$ cat src/rtl/mem_access_stage.sv
// LEGv8 MEM stage: issues LDUR/STUR over a req/ack port and stalls upstream while busy.
// Define MEM_BYTE_OP_EN to add the ByteOp_d input for LDURB/STURB.
module mem_access_stage #(
    parameter int MAX_WAIT = 255,
    parameter int CNT_W    = 8
) (
    input  logic        clk,
    input  logic        reset,
    input  logic [63:0] alu_result_d,
    input  logic [63:0] store_data_d,
    input  logic [4:0]  reg_write_addr_d,
    input  logic        RegWrite_d,
    input  logic        MemRead_d,
    input  logic        MemWrite_d,
`ifdef MEM_BYTE_OP_EN
    input  logic        ByteOp_d,
`endif
    output logic        mem_req,
    output logic        mem_we,
    output logic [63:0] mem_addr,
    output logic [63:0] mem_wdata,
    output logic [7:0]  mem_be,
    input  logic        mem_ack,
    input  logic [63:0] mem_rdata,
    output logic [63:0] wb_data,
    output logic [4:0]  wb_reg_addr,
    output logic        wb_RegWrite,
    output logic        stall,
    output logic        mem_err
);

    typedef enum logic [1:0] {
        S_IDLE,
        S_REQ,
        S_RESP
    } state_t;

    state_t            r_state;
    logic              r_req;
    logic              r_we;
    logic [63:0]       r_addr;
    logic [63:0]       r_wdata;
    logic [7:0]        r_be;
    logic [CNT_W-1:0]  r_cnt;
    logic [63:0]       r_rdata;
    logic              r_err;
    logic              r_timeout;

    logic              w_mem_op;
    logic              w_timeout;
    logic [7:0]        w_be;
    logic [63:0]       w_wdata;
    logic [63:0]       w_rdata;

    assign w_mem_op  = MemRead_d | MemWrite_d;
    assign w_timeout = (MAX_WAIT > 0) && (r_cnt == CNT_W'(MAX_WAIT));

`ifdef MEM_BYTE_OP_EN
    // Byte stores replicate the byte on every lane; byte loads zero-extend the addressed lane.
    assign w_be    = ByteOp_d ? (8'b1 << alu_result_d[2:0]) : 8'hFF;
    assign w_wdata = ByteOp_d ? {8{store_data_d[7:0]}} : store_data_d;
    assign w_rdata = ByteOp_d ? {56'b0, mem_rdata[{r_addr[2:0], 3'b000} +: 8]}
                              : mem_rdata;
`else
    assign w_be    = 8'hFF;
    assign w_wdata = store_data_d;
    assign w_rdata = mem_rdata;
`endif

    always_ff @(posedge clk) begin
        if (reset) begin
            r_state   <= S_IDLE;
            r_req     <= 1'b0;
            r_we      <= 1'b0;
            r_addr    <= '0;
            r_wdata   <= '0;
            r_be      <= '0;
            r_cnt     <= '0;
            r_rdata   <= '0;
            r_err     <= 1'b0;
            r_timeout <= 1'b0;
        end else begin
            unique case (r_state)
                S_IDLE: begin
                    if (w_mem_op) begin
                        r_addr    <= alu_result_d;
                        r_wdata   <= w_wdata;
                        r_we      <= MemWrite_d;
                        r_be      <= w_be;
                        r_req     <= 1'b1;
                        r_cnt     <= '0;
                        r_timeout <= 1'b0;
                        r_state   <= S_REQ;
                    end
                end
                S_REQ: begin
                    if (mem_ack) begin
                        if (!r_we) begin
                            r_rdata <= w_rdata;
                        end
                        r_req   <= 1'b0;
                        r_cnt   <= '0;
                        r_state <= S_RESP;
                    end else if (w_timeout) begin
                        r_req     <= 1'b0;
                        r_cnt     <= '0;
                        r_err     <= 1'b1;
                        r_timeout <= 1'b1;
                        r_state   <= S_RESP;
                    end else if (r_cnt != '1) begin
                        r_cnt <= r_cnt + 1'b1;
                    end
                end
                S_RESP: begin
                    r_state <= S_IDLE;
                end
                default: begin
                    r_state <= S_IDLE;
                end
            endcase
        end
    end

    always_comb begin
        wb_data     = alu_result_d;
        wb_reg_addr = reg_write_addr_d;
        wb_RegWrite = RegWrite_d;
        stall       = 1'b0;
        unique case (r_state)
            S_IDLE: begin
                if (w_mem_op) begin
                    stall       = 1'b1;
                    wb_RegWrite = 1'b0;
                end
            end
            S_REQ: begin
                stall       = 1'b1;
                wb_RegWrite = 1'b0;
            end
            S_RESP: begin
                if (!r_we) begin
                    wb_data = r_rdata;
                end
                wb_RegWrite = RegWrite_d & ~r_timeout;
            end
            default: begin
                stall = 1'b0;
            end
        endcase
    end

    assign mem_req   = r_req;
    assign mem_we    = r_we;
    assign mem_addr  = r_addr;
    assign mem_wdata = r_wdata;
    assign mem_be    = r_be;
    assign mem_err   = r_err;

endmodule
$ cat config.mk
export PLATFORM = ihp-sg13g2
export DESIGN_NAME = mem_access_stage
export DESIGN_NICKNAME = d
export VERILOG_FILES = /design/src/rtl/mem_access_stage.sv
export SDC_FILE = /design/constraint.sdc
export NUM_CORES = 1
export LEC_CHECK = 0
export ABC_AREA = 0
export BUFFER_PORTS_ARGS = -buffer_cell sg13g2_buf_4
export CAP_MARGIN = 10
export CORE_UTILIZATION = 25
export CTS_CLUSTER_DIAMETER = 100
export DETAILED_ROUTE_END_ITERATION = 10
export GPL_ROUTABILITY_DRIVEN = 1
export GPL_TIMING_DRIVEN = 0
export PLACE_DENSITY = 0.46
export REMOVE_ABC_BUFFERS = 1
export SYNTH_ARGS = -nofsm -noshare
export SYNTH_HDL_FRONTEND = slang
export SYNTH_SLANG_ARGS = --single-unit
$ cat constraint.sdc
create_clock -name clk -period 1.25 [get_ports clk]
set_input_delay 0.1875 -clock clk [delete_from_list [all_inputs] [get_ports clk]]
set_output_delay 0.1875 -clock clk [all_outputs]
set_load 0.01 [all_outputs]
==> results.txt, run 1 <==
pwr/cell area - 591 nW/um^2
Setup Skew - 6.46 ps
pins over their fanout limit - 0
Synth cell types - 29
post-layout instance area - 31,500 sq um
mean instance size in the synthesized netlist - 18.6 sq um
number of routed nets with antenna violations - 0
reg-to-reg setup timing slack - -70 ps
global-route wire length before repair - 84,800 microns
number of top-level pins - 413
CP Class - reg2out
die area - 96,700 sq um
Vias per Instance - 5.11
CP required - 1060 ps
Final period util - 116%
DIE WIDTH - 311 microns
number of port buffers - 402
Critical Path Start Type - flop
minimum setup slack after placement - -696 ps
type of the tightest min-delay check - in2reg
post-synthesis instance area - 19,000 sq um
flip-flop and latch count after synthesis - 207
routed wirelength normalized by instance count - 32.2 microns
number of failing setup endpoints in the final timing report - 143
highest fanout seen on the critical path - 8
Synth area leader - sg13g2_dfrbpq_1
gate count of the mapped netlist - 1,022
sum of overflow across all layers after global routing - 0
detailed placer's ending HPWL - 47,300 microns
final hold violation count - 0
count of placed standard cells in the final layout, fillers left out - 1,841
maximum number of pins on one net before global-route repair - 9
element type at the critical path end - primary output
critical path data arrival time - 1270 ps
sequential-to-total area share from yosys stat - 53.2%
starting DRC count in detailed routing - 280
standby leakage power - 3020 nW
sum of routed wire length over all layers - 59,300 microns
Tot Pwr - 18.6 mW
routability congestion estimate from global placement - 0.589
area of the core - 75,000 sq um
Achievable Freq - 0.687 GHz
final critical-path required period - 1460 ps
failing checks - negative setup slack
Worst-Margin Slew - 289 ps
TritonCTS clock tree - built
worst ir drop on vdd - 11,500 uV
Max clock buf depth - 3
total global-route track usage - 7.89%
initial standard-cell utilization of the core - 25.4%
later-pin clock latency in the skew report - 320 ps
top cells by area in the synthesized netlist - sg13g2_dfrbpq_1 (53%), sg13g2_nand2_1 (12%), sg13g2_a21oi_2 (6.8%), sg13g2_mux2_1 (6.1%), sg13g2_a21oi_1 (5.6%)
number of vias in the routed layout - 9,408
placed cell count - 1,653
worst slack on hold paths - 34.5 ps
result of the run - complete, but fails checks
cell area after placement - 25,600 sq um
share of final-layout standard cells stronger than drive strength 1 - 42.0%
Chip Height - 311 microns
Post-route DRC - 0
count of filler cells inserted in the layout - 4,524
Net count, final - 2,042
Tapcell Cnt - 0
Worst-path clk slew - 30 ps
number of rows in the core area - 72
Synthesis Warnings - 1
Root Buffer Master - sg13g2_buf_8
setup slack of the critical path after layout - -206 ps
Inserted Diodes - 0
first-pass iteration count of the detailed router - 6
via count of the first global-routing pass - 10,355
Yosys top cell area share - 53.2%
H-tree level count - 2
unrepaired setup endpoints after global routing - true
max-slew violation total from the final report - 0
Area growth syn-to-layout - 65.2%
clock sink total - 207
number of max-capacitance violations reported - 0
CTS buffer count - 32
relative slew slack - 88.5%
antenna violations before repair - 0
[worst max-delay path, stage by stage (launching register included)]
cell and delay, ps:
sg13g2_dfrbpq_2 190, sg13g2_nor3_2 180, sg13g2_buf_8 150, sg13g2_buf_16 90, sg13g2_buf_16 70, sg13g2_mux2_1 170, sg13g2_buf_4 90
[power breakdown]
part | switching [mW] | total [mW] | internal (mW)
combinational | 1.38 | 3.28 | 1.90
clock | 2.14 | 5.69 | 3.55
sequential | 0.153 | 9.64 | 9.49
[layer usage]
metal | track usage (%) | vias to the layer above | routed length, microns
Metal1 | - | 4970 | -
Metal2 | 17.5 | 4379 | 29300
Metal3 | 14.3 | 57 | 29600
Metal4 | 0 | 2 | 393
Metal5 | 0 | - | 44
[layout make-up]
cell class / instances / area [sq um] / share of cell area [%]
inverter: 6 / 34.5 / 0.110
multi-input combinational: 712 / 7380 / 23.4
clock buffer: 33 / 1390 / 4.41
tie: 207 / 1500 / 4.78
clock inverter: 3 / 27.2 / 0.0865
timing repair buffer: 673 / 11000 / 34.9
sequential: 207 / 10100 / 32.2
[per-stage QoR]
stage                     utilization [%]  TNS (ps)
final                                42.0    -14580
after global routing                 42.0    -30180
after CTS                            39.3    -14560
after detailed placement             34.1    -86520
after global placement               32.9   -939820
after floorplan                         -   -412720
[state kept, by name, indices dropped and copies added, names as in the netlist]
name       count
mem_wdata     64
mem_req        1
r_cnt          8
r_timeout      1
mem_be         1
mem_we         1
r_state        2
r_rdata       64
mem_addr      64
mem_err        1
[kinds of logic (layout without fill, tap and decap cells)]
group / Yosys count / count (layout) / synth area share (%)
buf+inv: 102 / 715 / 9.01
compound gates: 215 / 215 / 12.8
flops: 207 / 207 / 53.2
mux: 64 / 64 / 6.10
other cells: 1 / 207 / 0.0381
simple gates: 433 / 433 / 18.8
[final timing paths]
kind	from	to	cells past startpoint
worst min-delay path	mem_rdata[57]	r_rdata[57]	3
worst min register to register	mem_err	mem_err	2
worst max register to register	r_state[1]	mem_addr[60]	13
worst max-delay path	r_state[0]	wb_data[25]	6
[Yosys cell counts, drive strengths merged]
cell type,count
nand2,392
dfrbpq,207
a21oi,206
buf,96
mux2,64
nor3,9
nor2,8
inv,6
nand3,6
o21ai,6
nor2b,5
nand2b,4
a22oi,3
nand3b,3
and4,2
and3,1
nand4,1
nor4,1
or2,1
tiehi,1
[repair_timing]
action                                 CTS  global route
setup endpoints to repair              258           234
gates resized for setup                180           140
setup buffers                           21            18
endpoints found under the hold margin   78            40
pin swaps                                5             7
hold buffers                            78            40
[placed cells by master, fill, tap and decap left out, types with 4 or more instances in the layout]
cell type,Yosys,final
sg13g2_inv_1,6,6
sg13g2_nand2_1,304,266
sg13g2_nor2_1,5,5
sg13g2_nor3_2,2,4
sg13g2_tiehi,1,207
sg13g2_buf_2,8,13
sg13g2_nand2b_1,4,4
sg13g2_o21ai_1,6,6
sg13g2_dlygate4sd3_1,0,118
sg13g2_buf_16,10,61
sg13g2_buf_1,34,52
sg13g2_dfrbpq_1,207,204
sg13g2_nand3_1,6,6
sg13g2_buf_8,30,53
sg13g2_buf_4,14,409
sg13g2_a21oi_2,89,96
sg13g2_nor3_1,7,5
sg13g2_mux2_1,64,64
sg13g2_a21oi_1,117,110
sg13g2_nand2_2,88,126
No activity file was read; power rests on OpenSTA's default activity.
==> run 2, diff against run 1 <==
--- a/config.mk
+++ b/config.mk
@@ -6,14 +6,14 @@
 export NUM_CORES = 1
 export LEC_CHECK = 0
 export ABC_AREA = 0
-export BUFFER_PORTS_ARGS = -buffer_cell sg13g2_buf_4
 export CAP_MARGIN = 10
 export CORE_UTILIZATION = 25
 export CTS_CLUSTER_DIAMETER = 100
 export DETAILED_ROUTE_END_ITERATION = 10
+export DONT_BUFFER_PORTS = 1
 export GPL_ROUTABILITY_DRIVEN = 1
 export GPL_TIMING_DRIVEN = 0
-export PLACE_DENSITY = 0.46
+export PLACE_DENSITY = 0.4
 export REMOVE_ABC_BUFFERS = 1
 export SYNTH_ARGS = -nofsm -noshare
 export SYNTH_HDL_FRONTEND = slang
==> run 2 against run 1 <==
Clock skew decreased by 0.55 ps. Final cell count down 20%. Die area is the same. Worst setup slack worse by 10 ps. Maximum frequency is 0.68% lower. The run ends with negative hold slack, negative setup slack unresolved. Register-to-register slack improved by 120 ps. Combinational power shrank 38%. Via count down 13%. Flip-flop and latch count unchanged. Largest cell class is now registers. Non-clock buffer count decreased by 372. First-iteration DRC count fell by 2.5%.
==> results.txt, run 2 (synthesis results as in run 1) <==
total global-route track usage - 7.34%
standby leakage power - 3270 nW
clock network fraction of total power - 32.7%
cell internal power dissipation - 14.1 mW
antenna violations before repair - 1
CTS buffer count - 33
Net count, final - 1,671
setup slack of the critical path after layout - -216 ps
Max clock buf depth - 3
worst slack on hold paths - -41.1 ps
final critical-path required period - 1470 ps
Post-route DRC - 0
max-slew violation total from the final report - 0
element type at the critical path end - primary output
first-pass iteration count of the detailed router - 4
critical path data arrival time - 1280 ps
Area growth syn-to-layout - 35.6%
number of port buffers - 0
CP Class - reg2out
most frequent standard cell in the layout excluding fill and tap cells - sg13g2_nand2_1
pins over their fanout limit - 0
number of failing setup endpoints in the final timing report - 64
Setup Skew - 5.90 ps
pwr/cell area - 680 nW/um^2
clock sink total - 207
Chip Height - 311 microns
routed wirelength normalized by instance count - 37.3 microns
highest fanout seen on the critical path - 8
power share of the combinational group - 11.6%
Metal4 Routed Length - 535 microns
Tapcell Cnt - 0
TritonCTS clock tree - built
final hold violation count - 49
routed length on Metal3 - 27,300 microns
Worst-path clk slew - 30 ps
NetSw - 3.41 mW
result of the run - complete, but fails checks
DIE WIDTH - 311 microns
Switching Fraction - 19.4%
Metal2 Wirelength - 27,200 microns
Vias per Instance - 5.56
failing checks - negative hold slack, negative setup slack
Worst-Margin Slew - 396 ps
routability congestion estimate from global placement - 0.575
detailed placer's ending HPWL - 40,500 microns
unrepaired setup endpoints after global routing - true
sum of overflow across all layers after global routing - 0
initial standard-cell utilization of the core - 25.4%
CP required - 1060 ps
Tot Pwr - 17.6 mW
number of top-level pins - 413
global-route wire length before repair - 78,700 microns
via count of the first global-routing pass - 9,081
die area - 96,700 sq um
most used cells in the layout excluding fill and tap cells - sg13g2_nand2_1 (304), sg13g2_tiehi (207), sg13g2_dfrbpq_1 (204), sg13g2_dlygate4sd3_1 (195), sg13g2_a21oi_1 (117)
Final period util - 117%
relative slew slack - 84.2%
Achievable Freq - 0.682 GHz
worst ir drop on vdd - 15,400 uV
area of the core - 75,000 sq um
Inserted Diodes - 0
H-tree level count - 2
sum of routed wire length over all layers - 55,000 microns
maximum number of pins on one net before global-route repair - 203
number of routed nets with antenna violations - 0
Seq pwr share - 55.8%
number of max-capacitance violations reported - 0
later-pin clock latency in the skew report - 330 ps
type of the tightest min-delay check - in2reg
Root Buffer Master - sg13g2_buf_8
number of vias in the routed layout - 8,186
number of rows in the core area - 72
Critical Path Start Type - flop
setup_tns - -10,050 ps
share of final-layout standard cells stronger than drive strength 1 - 23.8%
starting DRC count in detailed routing - 273
-- run 2: changes by cell type in the layout (fill, tap and decap cells not counted), moves of 2 or more --
| cell | change |
|---|---|
| sg13g2_buf_4 | -392 |
| sg13g2_nand2_1 | +38 |
| sg13g2_nand2_2 | -38 |
| sg13g2_inv_2 | +2 |
| sg13g2_mux2_2 | +34 |
| sg13g2_mux2_1 | -34 |
| sg13g2_dlygate4sd3_1 | +77 |
| sg13g2_buf_1 | -33 |
| sg13g2_a21oi_1 | +7 |
| sg13g2_a21oi_2 | -7 |
| sg13g2_buf_16 | -14 |
| sg13g2_buf_8 | -10 |
-- run 2: worst paths after layout --
kind         startpoint             to  slack [ps]  cells past startpoint
max reg2reg  r_state[1]  mem_wdata[18]          50                     10
min reg2reg  r_rdata[4]     r_rdata[4]         290                      2
max          r_state[1]    wb_data[53]        -220                      8
min               reset  mem_wdata[62]         -40                      1
-- run 2: repair_timing --
action                                  in CTS  in global routing
setup buffers                               21                  9
hold endpoints to repair                   195                  0
endpoints found under the setup margin     259                206
gates resized for setup                    197                 53
pin swaps                                    3                  5
hold buffers                               195                  0
-- run 2: worst max-delay path, cell delays in order, from the launching register on --
cell and delay (ps):
sg13g2_dfrbpq_2 200, sg13g2_inv_2 30, sg13g2_nor3_2 110, sg13g2_buf_2 110, sg13g2_buf_8 80, sg13g2_buf_16 70
sg13g2_buf_16 70, sg13g2_buf_16 70, sg13g2_mux2_1 200
-- run 2: stage by stage --
stage / setup slack (ps) / hold WS [ps] / std cells / utilization, % / instance area (sq um)
floorplan: -2660 / 237 / 1132 / - / 18900
global placement: -5200 / 284 / 1132 / 25.2 / 18900
detailed placement: -817 / 283 / 1211 / 25.9 / 19400
CTS: -256 / 6.19 / 1466 / 33.9 / 25400
global route: -309 / 1.86 / 1472 / 34.4 / 25800
finish: -216 / -41.1 / 1472 / 34.4 / 25800
-- run 2: per-layer routing --
| metal | vias to the layer above | part of all wire [%] | GRT usage (%) |
|---|---|---|---|
| Metal5 | - | 0 | 0 |
| Metal4 | 0 | 0.97 | 0.153 |
| Metal3 | 46 | 50 | 12.9 |
| Metal2 | 3917 | 49 | 16.6 |
| Metal1 | 4223 | - | - |
-- run 2: power by group through the flow --
stage	Clock (mW)	Sequential (mW)	Combinational, mW
finish	5.74	9.79	2.03
global route	6.12	9.83	2.24
CTS	5.85	9.80	1.93
detailed placement	0	9.88	1.20
global placement	0	9.87	1.36
floorplan	0	9.74	0.934
-- run 2: cell type report --
cell class,count,area (sq um)
flip-flops and latches,207,10100
clock inverters,6,52.6
repair buffers,301,5450
inverters,6,34.5
clock buffers,33,1390
fillers,4769,49200
multi-input cells,712,7260
tie cells,207,1500
==> run 3, diff against run 2 <==
--- a/config.mk
+++ b/config.mk
@@ -13,7 +13,6 @@
 export DONT_BUFFER_PORTS = 1
 export GPL_ROUTABILITY_DRIVEN = 1
 export GPL_TIMING_DRIVEN = 0
-export PLACE_DENSITY = 0.4
 export REMOVE_ABC_BUFFERS = 1
 export SYNTH_ARGS = -nofsm -noshare
 export SYNTH_HDL_FRONTEND = slang
==> run 3 against run 2 <==
The flow still finishes with violations (negative hold slack, negative setup slack). Critical path type unchanged. Power rose by 2.0%. Largest cell class unchanged. Largest power group unchanged. Highest routed layer is now Metal5. Die area did not move. Flip-flop and latch count did not move.
==> results.txt, run 3 (synthesis results as in run 1) <==
failing checks - negative hold slack, negative setup slack
start point of the worst hold path - reset
pins over their fanout limit - 0
count of filler cells inserted in the layout - 4,529
Area growth syn-to-layout - 40.4%
reg-to-reg setup timing slack - 30 ps
final hold violation count - 8
Net count, final - 1,690
relative slew slack - 78.2%
maximum number of pins on one net before global-route repair - 176
later-pin clock latency in the skew report - 320 ps
sum of overflow across all layers after global routing - 0
first-pass iteration count of the detailed router - 4
detailed placer's ending HPWL - 39,100 microns
DIE WIDTH - 311 microns
element type at the critical path end - primary output
initial standard-cell utilization of the core - 25.4%
CP required - 1060 ps
share of final-layout standard cells stronger than drive strength 1 - 27.9%
reg2reg start - r_state[1]
most used cells in the layout excluding fill and tap cells - sg13g2_nand2_1 (266), sg13g2_tiehi (207), sg13g2_dfrbpq_1 (204), sg13g2_dlygate4sd3_1 (196), sg13g2_nand2_2 (126)
cell area after placement - 19,400 sq um
Worst-Margin Slew - 547 ps
sum of routed wire length over all layers - 57,800 microns
Achievable Freq - 0.684 GHz
Metal2 Wirelength - 30,100 microns
worst slack on hold paths - -61.7 ps
number of rows in the core area - 72
highest fanout seen on the critical path - 8
Inserted Diodes - 0
final critical-path required period - 1460 ps
Chip Height - 311 microns
worst ir drop on vdd - 11,700 uV
NetSw - 3.46 mW
TritonCTS clock tree - built
Root Buffer Master - sg13g2_buf_8
pwr/cell area - 669 nW/um^2
chain of cells forming the critical path - nor3_2 > buf_8 > buf_16 > buf_16 > buf_16 > mux2_1
Tot Pwr - 17.9 mW
number of cells on the worst reg-to-reg path - 10
most frequent standard cell in the layout excluding fill and tap cells - sg13g2_nand2_1
number of failing setup endpoints in the final timing report - 64
area of the core - 75,000 sq um
via count of the first global-routing pass - 8,868
routed wirelength normalized by instance count - 38.8 microns
H-tree level count - 2
Vias per Instance - 5.96
CP Class - reg2out
clock network fraction of total power - 31.7%
terminus of the critical flop-to-flop path - mem_wdata[42]
number of routed nets with antenna violations - 0
Post-route DRC - 0
Switching Fraction - 19.3%
Max clock buf depth - 3
end point of the most critical hold path - mem_addr[53]
starting DRC count in detailed routing - 479
post-layout instance area - 26,700 sq um
clock sink total - 207
Worst-path clk slew - 30 ps
unrepaired setup endpoints after global routing - true
number of max-capacitance violations reported - 0
Setup Skew - 5.54 ps
number of top-level pins - 413
type of the tightest min-delay check - in2reg
CTS buffer count - 32
Seq pwr share - 54.8%
Crit-path slowest cell - sg13g2_dfrbpq_2
Metal4 Routed Length - 2100 microns
number of vias in the routed layout - 8,875
standby leakage power - 3280 nW
setup slack of the critical path after layout - -212 ps
Tapcell Cnt - 0
hold-critical path depth - 1
result of the run - complete, but fails checks
crit-path max cell delay - 230 ps
Critical Path Start Type - flop
critical path data arrival time - 1270 ps
cell internal power dissipation - 14.4 mW
global-route wire length before repair - 79,200 microns
routability congestion estimate from global placement - 0.597
total global-route track usage - 7.32%
number of port buffers - 0
power share of the combinational group - 13.6%
max-slew violation total from the final report - 0
die area - 96,700 sq um
routed length on Metal3 - 25,400 microns
Final period util - 117%
antenna violations before repair - 0
cell repeated most along the worst path - sg13g2_buf_16
## run 3: cell count changes in the layout (fill, tap and decap cells not counted), moves of 4 or more
cell	previous run	this run
sg13g2_nand2_1	304	266
sg13g2_buf_8	43	36
sg13g2_buf_2	13	17
sg13g2_a21oi_2	89	103
sg13g2_buf_16	47	65
sg13g2_buf_1	19	24
sg13g2_a21oi_1	117	103
sg13g2_nand2_2	88	126
## run 3: power groups by stage
| stage | clock (mW) | combinational, mW | sequential (mW) |
|---|---|---|---|
| 3_3_place_gp | 0 | 1.30 | 9.86 |
| 6_report | 5.68 | 2.43 | 9.81 |
| 2_1_floorplan | 0 | 0.934 | 9.74 |
| 5_1_grt | 5.97 | 2.59 | 9.84 |
| 4_1_cts | 5.73 | 1.84 | 9.80 |
| 3_5_place_dp | 0 | 1.17 | 9.87 |
## run 3: worst max-delay path: cells and delay by family, from the launching register on
kind | cells | cell delay, ps
buffers and inverters | 4 | 360
DFF | 1 | 230
muxes | 1 | 190
and+or+nand+nor | 1 | 160
## run 3: through the flow
step / util, % / setup slack, ps / hold WS (ps) / instances / setup TNS, ps
5_1_grt: 35.7 / -295 / 0.827 / 1489 / -18330
3_3_place_gp: 25.2 / -4890 / 279 / 1132 / -799490
6_report: 35.7 / -212 / -61.7 / 1489 / -10210
4_1_cts: 33.4 / -218 / 1.31 / 1458 / -11760
2_1_floorplan: - / -2660 / 237 / 1132 / -412720
3_5_place_dp: 25.9 / -875 / 290 / 1213 / -119130
## run 3: routing by layer
metal   vias to the layer above  track usage, %  part of all wire [%]
Metal1                     4244               -                     -
Metal4                        6           0.202                   3.6
Metal5                        -          0.0493                  0.21
Metal3                      273            11.5                    44
Metal2                     4352            18.2                    52
## run 3: final cells by class
type                            instances  area, sq um  area share [%]
Clock buffer                           34         1410            5.28
Clock inverter                          2         18.1          0.0678
Inverter                                6         34.5           0.129
Multi-Input combinational cell        712         7480            27.9
Sequential cell                       207        10100            37.9
Tie cell                              207         1500            5.62
Timing Repair Buffer                  321         6160            23.0
## run 3: what timing repair did
item,in CTS,in global routing
pin swaps,5,25
endpoints found under the setup margin,261,216
endpoints found under the hold margin,194,0
hold buffers,196,0
gates resized for setup,165,175
setup buffers,16,31
## run 3: worst max path at each step
stage | slack (ps) | endpoint | start
finish | -210 | wb_data[63] | mem_we
detailed placement | -870 | mem_addr[38] | r_state[1]
floorplan | -2660 | wb_data[0] | r_state[1]
CTS | -220 | wb_data[8] | mem_we
global placement | -4890 | wb_data[52] | mem_we
global route | -300 | wb_data[25] | mem_we
